`config.mk`:
```
export PLATFORM = ihp-sg13g2
export DESIGN_NAME = resp_frame_serializer
export DESIGN_NICKNAME = d
export VERILOG_FILES = /design/src/rtl/spi_frame_pkg.sv /design/src/rtl/frame_checksum_xor.sv /design/src/rtl/resp_frame_serializer.sv
export SDC_FILE = /design/constraint.sdc
export NUM_CORES = 1
export LEC_CHECK = 0
export CORE_MARGIN = 17
export CORE_UTILIZATION = 50
export CTS_CLUSTER_DIAMETER = 50
export DETAILED_ROUTE_END_ITERATION = 16
export DONT_BUFFER_PORTS = 1
export PLACE_DENSITY = 0.68
export SLEW_MARGIN = 25
export SYNTH_ARGS = -nofsm -noshare
export SYNTH_HDL_FRONTEND = slang
export SYNTH_SLANG_ARGS = --single-unit
```
`constraint.sdc`:
```
create_clock -name sysClk -period 3.1 [get_ports sysClk]
set_input_delay 0.62 -clock sysClk [delete_from_list [all_inputs] [get_ports sysClk]]
set_output_delay 0.62 -clock sysClk [all_outputs]
set_load 0.02 [all_outputs]
```
`src/rtl/spi_frame_pkg.sv`:
```
// Shared definitions for the SPI response/command framing path: frame geometry,
// fill byte, instruction codes and the serializer state encoding.
package spi_frame_pkg;

  localparam int unsigned FRAME_DATA_BYTES = 8;
  localparam logic [7:0]  FRAME_FILL_BYTE  = 8'hFF;

  localparam logic [7:0] INSTR_MIN = 8'h00;
  localparam logic [7:0] INSTR_MAX = 8'h0B;

  typedef enum logic [1:0] {
    ST_IDLE   = 2'd0,
    ST_HEADER = 2'd1,
    ST_DATA   = 2'd2,
    ST_CSUM   = 2'd3
  } frame_state_e;

  function automatic logic is_read_instr(input logic [7:0] instr);
    return instr inside {8'h00, 8'h04};
  endfunction

  function automatic logic is_camwrite_instr(input logic [7:0] instr);
    return instr inside {8'h01, 8'h02, 8'h03, 8'h05, 8'h06, 8'h0B};
  endfunction

  function automatic logic is_mem_instr(input logic [7:0] instr);
    return instr inside {[8'h07:8'h0A]};
  endfunction

  function automatic logic is_known_instr(input logic [7:0] instr);
    return (instr >= INSTR_MIN) && (instr <= INSTR_MAX);
  endfunction

endpackage

```
`src/rtl/frame_checksum_xor.sv`:
```
// Running XOR accumulator for frame checksums; clear beats seed beats update.
// Shared by the transmit serializer and the receive-side checksum check.
module frame_checksum_xor (
  input  logic       clk_i,
  input  logic       rst_ni,
  input  logic       clear_i,
  input  logic       seed_i,
  input  logic [7:0] seed_byte_i,
  input  logic       update_i,
  input  logic [7:0] update_byte_i,
  output logic [7:0] sum_o
);

  logic [7:0] sum_q, sum_d;

  always_comb begin
    sum_d = sum_q;
    if (clear_i) begin
      sum_d = 8'h00;
    end else if (seed_i) begin
      sum_d = seed_byte_i;
    end else if (update_i) begin
      sum_d = sum_q ^ update_byte_i;
    end
  end

  always_ff @(posedge clk_i or negedge rst_ni) begin
    if (!rst_ni) begin
      sum_q <= 8'h00;
    end else begin
      sum_q <= sum_d;
    end
  end

  assign sum_o = sum_q;

endmodule

```
`src/rtl/resp_frame_serializer.sv`:
```
// Streams one response frame (instr header, payload MSB-first, XOR checksum)
// to the SPI slave shifter, one byte per tx_req, with a one-cycle registered reply.
module resp_frame_serializer
  import spi_frame_pkg::*;
#(
  parameter int unsigned DATA_BYTES = FRAME_DATA_BYTES,
  parameter logic [7:0]  FILL_BYTE  = FRAME_FILL_BYTE
) (
  input  logic                    sysClk,
  input  logic                    sysRst_n,
  input  logic [7:0]              resp_instr,
  input  logic [8*DATA_BYTES-1:0] resp_data,
  input  logic                    resp_valid,
  output logic                    resp_ready,
  input  logic                    cs_active,
  input  logic                    tx_req,
  output logic [7:0]              tx_byte,
  output logic                    tx_valid,
  output logic                    busy,
  output logic                    underrun,
  output logic                    frame_done,
  output logic                    frame_abort,
  output frame_state_e            dbg_state
);

  localparam int unsigned PW       = 8 * DATA_BYTES;
  localparam logic [3:0]  LAST_IDX = 4'(DATA_BYTES - 1);

  // Handshake: a frame transfers on any rising edge where resp_valid and
  // resp_ready are both high; the handler may hold resp_valid and its data
  // across cycles, and resp_ready is registered so it is low during reset.
  frame_state_e    state_q, state_d;
  logic [7:0]      instr_q, instr_d;
  logic [PW-1:0]   data_q, data_d;
  logic [3:0]      cnt_q, cnt_d;
  logic            ready_q, ready_d;
  logic [7:0]      tx_byte_q, tx_byte_d;
  logic            tx_valid_q, tx_valid_d;
  logic            underrun_q, underrun_d;
  logic            done_q, done_d;
  logic            abort_q, abort_d;

  logic            accept;
  logic            cks_clear, cks_seed, cks_update;
  logic [7:0]      cks_sum;
  logic [7:0]      top_byte;

  assign top_byte = data_q[PW-1 -: 8];

  frame_checksum_xor u_checksum (
    .clk_i        (sysClk),
    .rst_ni       (sysRst_n),
    .clear_i      (cks_clear),
    .seed_i       (cks_seed),
    .seed_byte_i  (resp_instr),
    .update_i     (cks_update),
    .update_byte_i(top_byte),
    .sum_o        (cks_sum)
  );

  always_comb begin
    state_d    = state_q;
    instr_d    = instr_q;
    data_d     = data_q;
    cnt_d      = cnt_q;
    tx_byte_d  = tx_byte_q;
    tx_valid_d = 1'b0;
    underrun_d = 1'b0;
    done_d     = 1'b0;
    abort_d    = 1'b0;
    cks_clear  = 1'b0;
    cks_seed   = 1'b0;
    cks_update = 1'b0;
    accept     = resp_valid & ready_q;

    if (state_q == ST_IDLE) begin
      if (accept) begin
        instr_d  = resp_instr;
        data_d   = resp_data;
        cnt_d    = 4'd0;
        cks_seed = 1'b1;
        state_d  = ST_HEADER;
        // A request landing on the accept edge is served with the new header.
        if (tx_req) begin
          tx_byte_d  = resp_instr;
          tx_valid_d = 1'b1;
          state_d    = ST_DATA;
        end
      end else if (tx_req) begin
        tx_byte_d  = FILL_BYTE;
        tx_valid_d = 1'b1;
        underrun_d = 1'b1;
      end
    end else if (!cs_active) begin
      state_d   = ST_IDLE;
      abort_d   = 1'b1;
      cks_clear = 1'b1;
      data_d    = '0;
      cnt_d     = 4'd0;
    end else if (tx_req) begin
      tx_valid_d = 1'b1;
      if (state_q == ST_HEADER) begin
        tx_byte_d = instr_q;
        state_d   = ST_DATA;
      end else if (state_q == ST_DATA) begin
        tx_byte_d  = top_byte;
        data_d     = data_q << 8;
        cks_update = 1'b1;
        cnt_d      = cnt_q + 4'd1;
        if (cnt_q == LAST_IDX) begin
          state_d = ST_CSUM;
        end
      end else begin
        tx_byte_d = cks_sum;
        done_d    = 1'b1;
        cks_clear = 1'b1;
        cnt_d     = 4'd0;
        state_d   = ST_IDLE;
      end
    end

    ready_d = (state_d == ST_IDLE);
  end

  always_ff @(posedge sysClk or negedge sysRst_n) begin
    if (!sysRst_n) begin
      state_q    <= ST_IDLE;
      instr_q    <= 8'h00;
      data_q     <= '0;
      cnt_q      <= 4'd0;
      ready_q    <= 1'b0;
      tx_byte_q  <= FILL_BYTE;
      tx_valid_q <= 1'b0;
      underrun_q <= 1'b0;
      done_q     <= 1'b0;
      abort_q    <= 1'b0;
    end else begin
      state_q    <= state_d;
      instr_q    <= instr_d;
      data_q     <= data_d;
      cnt_q      <= cnt_d;
      ready_q    <= ready_d;
      tx_byte_q  <= tx_byte_d;
      tx_valid_q <= tx_valid_d;
      underrun_q <= underrun_d;
      done_q     <= done_d;
      abort_q    <= abort_d;
    end
  end

  assign resp_ready  = ready_q;
  assign tx_byte     = tx_byte_q;
  assign tx_valid    = tx_valid_q;
  assign busy        = (state_q != ST_IDLE);
  assign underrun    = underrun_q;
  assign frame_done  = done_q;
  assign frame_abort = abort_q;
  assign dbg_state   = state_q;

endmodule
```
Yosys cells after proc, flatten, opt, wreduce, memory -nomap -nowiden
Index checks and enable logic that the tools add are counted.

$add $sub $neg: 1. Eq/ne operators: 7. Mux-type cells: 52. Bitwise logic cells: 2. Reduce and logical (&&, ||, !) cells: 9.

Operators by type and width (number): 64-bit two-way mux (6); 8-bit two-way mux (11); 4-bit two-way mux (6); 1-bit two-way mux (21); 2-bit two-way mux (8); 8-bit XOR (1); 3-bit by 1-bit != test with 1-bit output, second input constant (2); 4-bit by 1-bit adder with 4-bit output, second input constant (1); 4-bit by 3-bit == test with 1-bit output, second input constant (1); 2-bit logical NOT (2); 2-bit AND reduction (2); 4-bit AND reduction (1); 2-bit nonzero test (2); 3-bit != test, second input constant (1); 3-bit AND reduction (1); 3-bit nonzero test (1); 2-bit by 1-bit == test with 1-bit output, second input constant (1); 2-bit == test, second input constant (1); 2-bit != test, second input constant (1); 1-bit AND (1).

Bits of input ports: 77. Logic and storage cells: 82. Output and inout bits: 16. Register bits: 99.

Depth between registers and ports, before layout
Gate-level depths: netlist of run 1.

Depth in word-level cells: 9. Gate-level depth with buffers: 8. Mapped depth without buffers: 5.

Modules after synthesis
A second synthesis of run 1 with hierarchy kept.

Cell total of the unflattened synthesis: 552. Area, all modules: 9416.1 um^2.

Modules (own cells, without submodules): resp_frame_serializer (sequential area each 4458.0 um^2, instances 1, area an instance 8574.2 um^2, cells each 502); frame_checksum_xor (sequential area each 391.9 um^2, instances 1, area an instance 841.9 um^2, cells each 50).

Worst setup path after synthesis of run 1
No wires, ideal clock.

Kind: input to register. Start: input port tx_req. End: register data_q[61]. Buffers on the path: 3. Setup time: 122 ps. Slack: 1670 ps. Arrival: 1308 ps. Data required time: 2978 ps. Stages on the path: 7. Cell sequence: buf_2 > nor2b_1 > o21ai_1 > and2_1 > buf_8 > buf_4 > mux2_1.

Longest elaborated chain between the ends: 2.

RTL lines: start: declaration (RTL line resp_frame_serializer.sv:16) `input logic tx_req,`; 3-bit by 1-bit != test with 1-bit output (no line); 4-bit AND reduction (no line); end signal: assignment (RTL line resp_frame_serializer.sv:140) `data_q <= data_d;`; end: declaration (RTL line resp_frame_serializer.sv:34) `logic [PW-1:0] data_q, data_d;`.

Every way passes these cells. A chain may end at the register's enable or synchronous reset.

Worst setup path in the final report of run 1
Start: register state_q[1], in the netlist dbg_state[1]. End: output port busy.

Longest elaborated chain between the ends: 1.

RTL lines: start: declaration (RTL line resp_frame_serializer.sv:32) `frame_state_e state_q, state_d;`; start signal: assignment (RTL line resp_frame_serializer.sv:138) `state_q <= state_d;`; 2-bit nonzero test (RTL line resp_frame_serializer.sv:154) `assign busy = (state_q != ST_IDLE);`; end: declaration (RTL line resp_frame_serializer.sv:19) `output logic busy,`.

Every way passes these cells.

==> summary.txt, run 1 <==
drt total wl -> 16.2 mm
Multi-input gate area -> 3520 um2
IO Pins -> 93
mapped cell area -> 9360 um2
Rows -> 35
die footprint -> 29,200 um2
Synth area leader -> dfrbpq_1
Buf+Inv Stages, Crit Path -> 3
Final HPWL DP -> 12.0 mm
post-synth top area share -> 0.518
clock slew at reported path FFs -> 40 ps
most common cell in the synthesized netlist -> dfrbpq_1
die height -> 171 um
crit-path max FO -> 8
Synth Net Count -> 613
largest net degree at the start of global routing -> 100
max-fanout violation count -> 1
FILL cells -> 1,000
min Tclk post-route -> 1740 ps
critical path type -> reg2out
placed cells -> 534
CP Launch Type -> flip-flop
register-to-register setup slack -> 1450 ps
Hold Path Class -> reg2reg
unique cell type count in the Yosys netlist -> 28
VDD IR max -> 5460 uV
worst-skew pair later-pin latency -> 340 ps
slowest CP cell -> buf_1
Leak -> 571 nW
residual DRC count -> 0
Num CTS Buffers -> 17
Area Growth Syn to Fin -> 2.81%
#FFs+latches synth -> 99
power density over cell area -> 510 nW/um2
DR vias/cell -> 6.43
status -> finished with violations
Tap Cells -> 0
H-tree depth -> 4
placed cell area -> 9160 um2
violated checks -> max-fanout violations
fin crit share -> 0.561
worst slew pin tran -> 338 ps
Slew headroom -> 0.865
global-route wire length before repair -> 25.6 mm
number of diodes -> 0
Crit path top cell by count -> buf_1
total of max-cap violations -> 0
final setup fails -> 0
Arrival @ worst endpoint -> 1120 ps
RSZ-0062 raised after global routing -> no
share of cells above drive strength 1 -> 0.0390
# nets final -> 630
Avg Cell Area, Syn -> 17.5 um2
number of global-route vias before repair -> 3,948
initial antenna violation count -> 0
clock buffer depth -> 2
Overall Global Routing Usage -> 0.0771
Iter 0 DRT Violations -> 134
Top FF cell, synth -> dfrbpq_1
PortBufs -> 0
hold-fix buffer count after cts -> 0
crit-path max cell delay -> 230 ps
total negative setup slack -> 0 ps
cts repair resizes -> 0
largest cells by area after synthesis -> dfrbpq_1, mux2_1, o21ai_1
Die X -> 171 um
drt wl/cell -> 28.7 um
Post-CTS Setup Bufs -> 0
Power Total -> 4.91 mW
FF/Latch Area -> 4850 um2
worst path cell trace -> buf_1 > nor2_2 > inv_4 > buf_1
Final Non-Filler Cells -> 564
Final Hold Viols -> 0
CP Data Required Time -> 2480 ps
CORE AREA -> 18,000 um2
clock root cell -> buf_4
vias -> 3,628
Seq/Total Area, Yosys -> 0.518
DR pass1 iterations -> 5
Worst setup EP type -> primary output
Synth Warn # -> 1
Syn Inst Count -> 536
clock skew -> 3.71 ps
grt ovf -> 0
CP delay by family, top -> buffers and inverters
Max Freq -> 0.575 GHz
Commonest cells post-synth -> dfrbpq_1, inv_1, o21ai_1, mux2_1, nand3_1
Slew Viols, Final -> 0
RD Place Congestion -> 0.533
Initial Util -> 0.519
final instance area -> 9630 um2
CTS tree -> built
Final ANT Viol Nets -> 0
clk sinks -> 99
==> routing by layer <==
metal / routed length, um / vias to the layer above / global-route usage / share of wire
Metal2: 8800 / 1682 / 0.188 / 0.54
Metal4: 121 / 0 / 0.000156 / 0.0075
Metal3: 7280 / 33 / 0.126 / 0.45
Metal5: 0 / - / 0 / 0
Metal1: - / 1913 / - / -
==> report_power, final <==
group | internal, mW | switching, mW
Clock | 0.402 | 0.319
Combinational | 0.729 | 0.695
Sequential | 2.55 | 0.219
Total | 3.68 | 1.23
==> area by class of cell <==
class	instances	share of cell area
clock buffers	17	0.0407
clock inverters	13	0.00735
inverters	91	0.0520
multi-input cells	304	0.366
flip-flops and latches	99	0.504
repair buffers	40	0.0303
==> final timing paths <==
path                                             start                endpoint  cells after the start
max in group asynchronous                     sysRst_n  data_q[34]$_DFFE_PN0P_                      0
worst min-delay path              cnt_q[2]$_DFFE_PN0P_    cnt_q[2]$_DFFE_PN0P_                      2
min in group asynchronous                     sysRst_n  tx_byte[6]$_DFFE_PN1P_                      0
worst max register to register  dbg_state[1]$_DFF_PN0_  data_q[39]$_DFFE_PN0P_                      8
worst min register to register    cnt_q[2]$_DFFE_PN0P_    cnt_q[2]$_DFFE_PN0P_                      2
worst max-delay path            dbg_state[1]$_DFF_PN0_                    busy                      4
==> worst min-delay path, stage by stage (launching register included) <==
cell and delay, ps:
dfrbpq_1 180, a21oi_1 50, a21oi_1 30
==> logic make-up (layout without fill, tap and decap cells) <==
kind of cell           Yosys count  in the layout  synth area share
multiplexers                    72             72             0.140
buffers and inverters          133            161             0.106
AO/OA/AOI/OAI                  121            121             0.127
flip-flops                      99             99             0.518
AND/OR/NAND/NOR                104            104            0.0990
XOR/XNOR                         7              7            0.0109
==> registers in the layout (all words and copies together), names as in the netlist <==
register,flops
cnt_q,4
instr_q,8
tx_byte,8
u_checksum.sum_o,8
resp_ready,1
frame_abort,1
dbg_state,2
underrun,1
data_q,64
tx_valid,1
frame_done,1
==> cell usage in the layout, fill, tap and decap left out, types with 2 or more instances in the layout <==
master / n
inv_1: 103
dfrbpq_1: 99
o21ai_1: 80
mux2_1: 72
nand3_1: 57
buf_1: 39
a21oi_1: 18
buf_8: 16
nand2_1: 12
or2_1: 9
a221oi_1: 9
a21o_1: 8
nor2_1: 7
a22oi_1: 6
nor2b_1: 4
and2_1: 4
xor2_1: 4
nor3_1: 3
xnor2_1: 3
nor2_2: 2
nand3b_1: 2
==> per-stage QoR <==
| stage | hold WS [ps] | util | setup slack (ps) |
|---|---|---|---|
| global placement | 287 | 0.508 | 1230 |
| floorplan | 269 | - | 1670 |
| CTS | 300 | 0.534 | 1350 |
| detailed placement | 289 | 0.508 | 1180 |
| global route | 318 | 0.534 | 1250 |
| finish | 294 | 0.534 | 1360 |
No activity file was read; power rests on OpenSTA's default activity.
==> inputs of run 2 (changes only) <==
--- a/config.mk
+++ b/config.mk
@@ -5,6 +5,7 @@
 export SDC_FILE = /design/constraint.sdc
 export NUM_CORES = 1
 export LEC_CHECK = 0
+export ABC_AREA = 1
 export CORE_MARGIN = 17
 export CORE_UTILIZATION = 50
 export CTS_CLUSTER_DIAMETER = 50
==> constraint.sdc (replaced) <==
create_clock -name sysClk -period 1.6 [get_ports sysClk]
set_input_delay 0.32 -clock sysClk [delete_from_list [all_inputs] [get_ports sysClk]]
set_output_delay 0.32 -clock sysClk [all_outputs]
set_load 0.02 [all_outputs]
==> run 2 against run 1 <==
The flow still finishes with violations (max-fanout violations). Clock power increased by 94%. Register-to-register slack got worse by 1300 ps. Global-route usage increased by 0.70 points. First-iteration DRC count increased by 84%. Non-clock buffer count increased by 20. Cell area decreased by 6.0%. Critical path depth unchanged. Critical endpoint unchanged. Largest power group unchanged.
==> summary.txt, run 2 <==
H-tree depth -> 4
crit-path max FO -> 7
Crit path top cell by count -> buf_1
Seq/Total Area, Yosys -> 0.572
mapped cell area -> 8490 um2
max reg flops -> 64
Avg Cell Area, Syn -> 16.3 um2
max-fanout violation count -> 1
most frequent cells in the layout -> nand2_1, dfrbpq_1, o21ai_1, a22oi_1, buf_1
placed cell area -> 8580 um2
VDD IR max -> 4910 uV
Arrival @ worst endpoint -> 1090 ps
largest net degree at the start of global routing -> 100
Final Hold Viols -> 0
drt wl/cell -> 28.3 um
FILL cells -> 884
clock buffer depth -> 2
total negative setup slack -> 0 ps
Initial Util -> 0.525
largest cells by area after synthesis -> dfrbpq_1, o21ai_1, nand2_1
Die X -> 164 um
#FFs+latches synth -> 99
initial antenna violation count -> 0
Area Growth Syn to Fin -> 6.58%
crit-path max cell delay -> 230 ps
Top FF cell, synth -> dfrbpq_1
CTS tree -> built
global-route wire length before repair -> 25.4 mm
Synth area leader -> dfrbpq_1
most common cell in the synthesized netlist -> nand2_1
drt total wl -> 16.3 mm
violated checks -> max-fanout violations
RD Place Congestion -> 0.523
total of max-cap violations -> 0
min Tclk post-route -> 1410 ps
post-synth top area share -> 0.572
Slew headroom -> 0.899
PortBufs -> 0
power density over cell area -> 827 nW/um2
share of cells above drive strength 1 -> 0.0522
Final HPWL DP -> 12.4 mm
hold slack -> 55.8 ps
Synth Warn # -> 1
number of diodes -> 0
CP Data Required Time -> 1280 ps
final instance area -> 9050 um2
status -> finished with violations
largest reg by FF count -> data_q
RSZ-0062 raised after global routing -> no
Max Freq -> 0.710 GHz
clock slew at reported path FFs -> 40 ps
CORE AREA -> 16,200 um2
Slew Viols, Final -> 0
Num CTS Buffers -> 17
Tap Cells -> 0
Rows -> 33
Iter 0 DRT Violations -> 247
fin crit share -> 0.881
Leak -> 487 nW
worst slew pin tran -> 252 ps
IO Pins -> 93
Hold Path Class -> in2reg
clock skew -> 3.81 ps
hold-fix buffer count after cts -> 0
CP Launch Type -> flip-flop
DR pass1 iterations -> 5
die height -> 164 um
DR vias/cell -> 6.64
clk sinks -> 99
vias -> 3,820
final setup fails -> 0
Final ANT Viol Nets -> 0
critical path type -> reg2out
Syn Inst Count -> 520
die footprint -> 27,000 um2
Commonest cells post-synth -> nand2_1, dfrbpq_1, o21ai_1, a22oi_1, inv_1
cts repair resizes -> 0
Overall Global Routing Usage -> 0.0840
number of global-route vias before repair -> 3,923
worst-skew pair later-pin latency -> 340 ps
Synth Net Count -> 597
commonest non-fill, non-tap cell in the layout -> nand2_1
unique cell type count in the Yosys netlist -> 18
Post-CTS Setup Bufs -> 0
residual DRC count -> 0
# nets final -> 641
slowest CP cell -> dfrbpq_1
grt ovf -> 0
clock root cell -> buf_4
worst path cell trace -> nor2_2 > buf_1 > inv_2 > buf_1
Worst setup EP type -> primary output
## run 2: through the flow
stage | utilization | cells | power [mW] | setup WS, ps
after detailed placement | 0.531 | 545 | 6.11 | 176
after floorplan | - | 520 | 5.74 | 504
after global routing | 0.560 | 575 | 7.85 | 47.3
after CTS | 0.560 | 575 | 7.51 | 163
final | 0.560 | 575 | 7.48 | 191
after global placement | 0.531 | 544 | 6.05 | 267
## run 2: cell type report
type                       count  area [um2]  share of cell area
inverter                      35         196              0.0217
sequential                    99        4850               0.536
clock buffer                  17         392              0.0433
multi-input combinational    351        3100               0.342
clock inverter                13        70.8             0.00782
timing repair buffer          60         443              0.0489
## run 2: critical path: cells and delay by family, from the launching register on
| family | cells | cell delay (ps) |
|---|---|---|
| flip-flops | 1 | 230 |
| buffers and inverters | 3 | 370 |
| AND/OR/NAND/NOR | 1 | 140 |
## run 2: routing by layer
metal   up-vias  routed length, um  part of all wire  global-route usage
Metal3       99               6980              0.43               0.127
Metal5        -                  0                 0                   0
Metal1     1943                  -                 -                   -
Metal4        0                767             0.047             0.00304
Metal2     1778               8540              0.52               0.216
## run 2: final timing paths
| check | startpoint | to | slack (ps) | cells past startpoint |
|---|---|---|---|---|
| max in group asynchronous | sysRst_n | resp_ready$_DFF_PN0_ | 1450 | 0 |
| setup / recovery | dbg_state[1]$_DFF_PN0_ | busy | 190 | 4 |
| setup reg to reg | dbg_state[1]$_DFF_PN0_ | data_q[29]$_DFFE_PN0P_ | 200 | 8 |
| hold reg to reg | data_q[39]$_DFFE_PN0P_ | data_q[39]$_DFFE_PN0P_ | 290 | 2 |
| hold / removal | cs_active | frame_abort$_DFF_PN0_ | 60 | 1 |
| min in group asynchronous | sysRst_n | data_q[5]$_DFFE_PN0P_ | 80 | 0 |
## run 2: power by group
| group | total [mW] | switching [mW] | internal (mW) |
|---|---|---|---|
| sequential | 4.81 | 0.336 | 4.47 |
| combinational | 1.27 | 0.766 | 0.499 |
| clock | 1.40 | 0.622 | 0.780 |
| total | 7.48 | 1.72 | 5.75 |
## run 2: kinds of logic (layout without fill, tap and decap cells)
family,count (synthesis),in the layout,synth area share
DFF,99,99,0.572
AOI/OAI and AO/OA,166,166,0.189
buffers and inverters,70,125,0.0639
and+or+nand+nor,178,178,0.163
xor gates and xnor gates,7,7,0.0120
==> inputs of run 3 (changes only) <==
--- a/config.mk
+++ b/config.mk
@@ -11,8 +11,10 @@
 export CTS_CLUSTER_DIAMETER = 50
 export DETAILED_ROUTE_END_ITERATION = 16
 export DONT_BUFFER_PORTS = 1
-export PLACE_DENSITY = 0.68
+export PLACE_DENSITY = 0.67
+export REMOVE_ABC_BUFFERS = 1
 export SLEW_MARGIN = 25
 export SYNTH_ARGS = -nofsm -noshare
 export SYNTH_HDL_FRONTEND = slang
+export SYNTH_HIERARCHICAL = 1
 export SYNTH_SLANG_ARGS = --single-unit
==> run 3 against run 2 <==
The run still ends with max-fanout violations unresolved. Via count up 18%. Hold slack better by 43 ps. Final cell count up 36%. Global-route usage down 0.095 points. Combinational power up 38%. Non-clock buffer count up 6. Utilization up 0.35 points. Register-to-register slack worse by 30 ps. Count of clock-buffer cells in the layout unchanged. Largest cell class unchanged.
==> summary.txt, run 3 <==
final instance area -> 10,700 um2
max reg flops -> 64
Slew Viols, Final -> 0
crit-path max cell delay -> 250 ps
final setup fails -> 0
status -> finished with violations
slowest CP cell -> dfrbpq_1
most frequent cells in the layout -> nand2_1, dfrbpq_1, nand3_1, buf_1, nor2_1
violated checks -> max-fanout violations
initial antenna violation count -> 0
number of diodes -> 0
Power Total -> 9.18 mW
DR vias/cell -> 5.76
min Tclk post-route -> 1460 ps
unique cell type count in the Yosys netlist -> 21
CORE AREA -> 19,100 um2
Initial Util -> 0.517
Iter 0 DRT Violations -> 212
Worst setup EP type -> primary output
Area Growth Syn to Fin -> 8.84%
Final HPWL DP -> 13.8 mm
Hold Path Class -> in2reg
clk sinks -> 99
global-route wire length before repair -> 29.3 mm
Die X -> 174 um
clock buffer depth -> 2
Leak -> 574 nW
post-synthesis mux area share -> 0
CTS tree -> built
Simple-Gate Fraction of Synth Area -> 0.414
CP Data Required Time -> 1280 ps
RSZ-0062 raised after global routing -> no
drt total wl -> 18.3 mm
hold-fix buffer count after cts -> 0
most common cell in the synthesized netlist -> nand2_1
VDD IR max -> 7720 uV
Num CTS Buffers -> 17
clock root cell -> buf_8
share of cells above drive strength 1 -> 0.0435
PortBufs -> 0
CP Launch Type -> flip-flop
max-fanout violation count -> 1
total of max-cap violations -> 0
placed cells -> 752
Rows -> 36
DR pass1 iterations -> 4
Slew headroom -> 0.885
Tap Cells -> 0
worst slew pin tran -> 289 ps
largest reg by FF count -> data_q
drt wl/cell -> 23.4 um
Max Freq -> 0.683 GHz
commonest non-fill, non-tap cell in the layout -> nand2_1
Arrival @ worst endpoint -> 1140 ps
residual DRC count -> 0
#FFs+latches synth -> 99
Final Non-Filler Cells -> 782
vias -> 4,503
FILL cells -> 1,073
largest cells by area after synthesis -> dfrbpq_1, nand2_1, nand3_1
Synth Warn # -> 4
largest net degree at the start of global routing -> 100
post-synthesis xor/xnor area fraction -> 0.0147
post-synth top area share -> 0.492
fin crit share -> 0.915
mapped cell area -> 9870 um2
placed cell area -> 9910 um2
Seq/Total Area, Yosys -> 0.492
crit-path max FO -> 8
Avg Cell Area, Syn -> 13.5 um2
register-to-register setup slack -> 170 ps
Syn Inst Count -> 731
Final Hold Viols -> 0
clock skew -> 7.28 ps
# nets final -> 848
Commonest cells post-synth -> nand2_1, dfrbpq_1, nand3_1, nor2_1, buf_1
die height -> 174 um
H-tree depth -> 4
power density over cell area -> 855 nW/um2
fraction of the mapped netlist area in compound gates -> 0.0211
clock slew at reported path FFs -> 30 ps
worst-skew pair later-pin latency -> 300 ps
RD Place Congestion -> 0.524
critical path type -> reg2out
number of global-route vias before repair -> 4,689
Overall Global Routing Usage -> 0.0831
largest family of logic cells by synthesized area -> simple AND/OR/NAND/NOR gates
Synth area leader -> dfrbpq_1
grt ovf -> 0
die footprint -> 30,400 um2
Final ANT Viol Nets -> 0
worst path cell trace -> buf_1 > inv_2 > nand2_1 > buf_2
IO Pins -> 93
Top FF cell, synth -> dfrbpq_1
total negative setup slack -> 0 ps
-- run 3: kinds of logic after synthesis --
family,after synthesis
xor+xnor,10
simple gates,530
compound gates,23
buf+inv,69
flops,99
-- run 3: layer usage --
| layer | global-route usage | wire length (um) | vias to the layer above |
|---|---|---|---|
| Metal4 | 0 | 138 | 2 |
| Metal2 | 0.198 | 9460 | 2015 |
| Metal3 | 0.140 | 8680 | 45 |
| Metal5 | 0 | 13 | - |
| Metal1 | - | - | 2441 |
-- run 3: final timing paths --
kind	cells after the start	end	startpoint
min	1	frame_abort$_DFF_PN0_	cs_active
max	4	busy	dbg_state[0]$_DFF_PN0_
min reg2reg	2	data_q[0]$_DFFE_PN0P_	data_q[0]$_DFFE_PN0P_
max reg2reg	9	data_q[43]$_DFFE_PN0P_	dbg_state[0]$_DFF_PN0_
min in group asynchronous	0	data_q[28]$_DFFE_PN0P_	sysRst_n
max in group asynchronous	0	instr_q[0]$_DFFE_PN0P_	sysRst_n
-- run 3: cell type report --
class	instances	area, um2	area share
clock buffer	17	749	0.0698
clock inverter	13	70.8	0.00659
inverter	24	134	0.0125
multi-input combinational	563	4440	0.414
sequential	99	4850	0.452
timing repair buffer	66	494	0.0460
-- run 3: through the flow --
step | worst slack (ps) | utilization | hold WS (ps)
floorplan | -1680 | - | 266
global placement | 170 | 0.520 | 276
detailed placement | 152 | 0.520 | 282
CTS | 29.8 | 0.563 | 75.9
global route | 7.85 | 0.563 | 80.2
finish | 135 | 0.563 | 98.8
-- run 3: power by group --
group	switching [mW]	internal (mW)	total [mW]
Clock	0.762	1.52	2.28
Combinational	1.07	0.687	1.75
Sequential	0.394	4.75	5.14
Total	2.22	6.95	9.18
-- run 3: timing repair --
item / CTS / global route
endpoints found under the setup margin: 0 / 2
setup buffers: 0 / 0
gates resized for setup: 0 / 2
-- run 3: worst max-delay path: cells and delay by family (launching register included) --
| family | cells | cell delay [ps] |
|---|---|---|
| buf+inv | 3 | 480 |
| flops | 1 | 250 |
| simple gates | 1 | 110 |
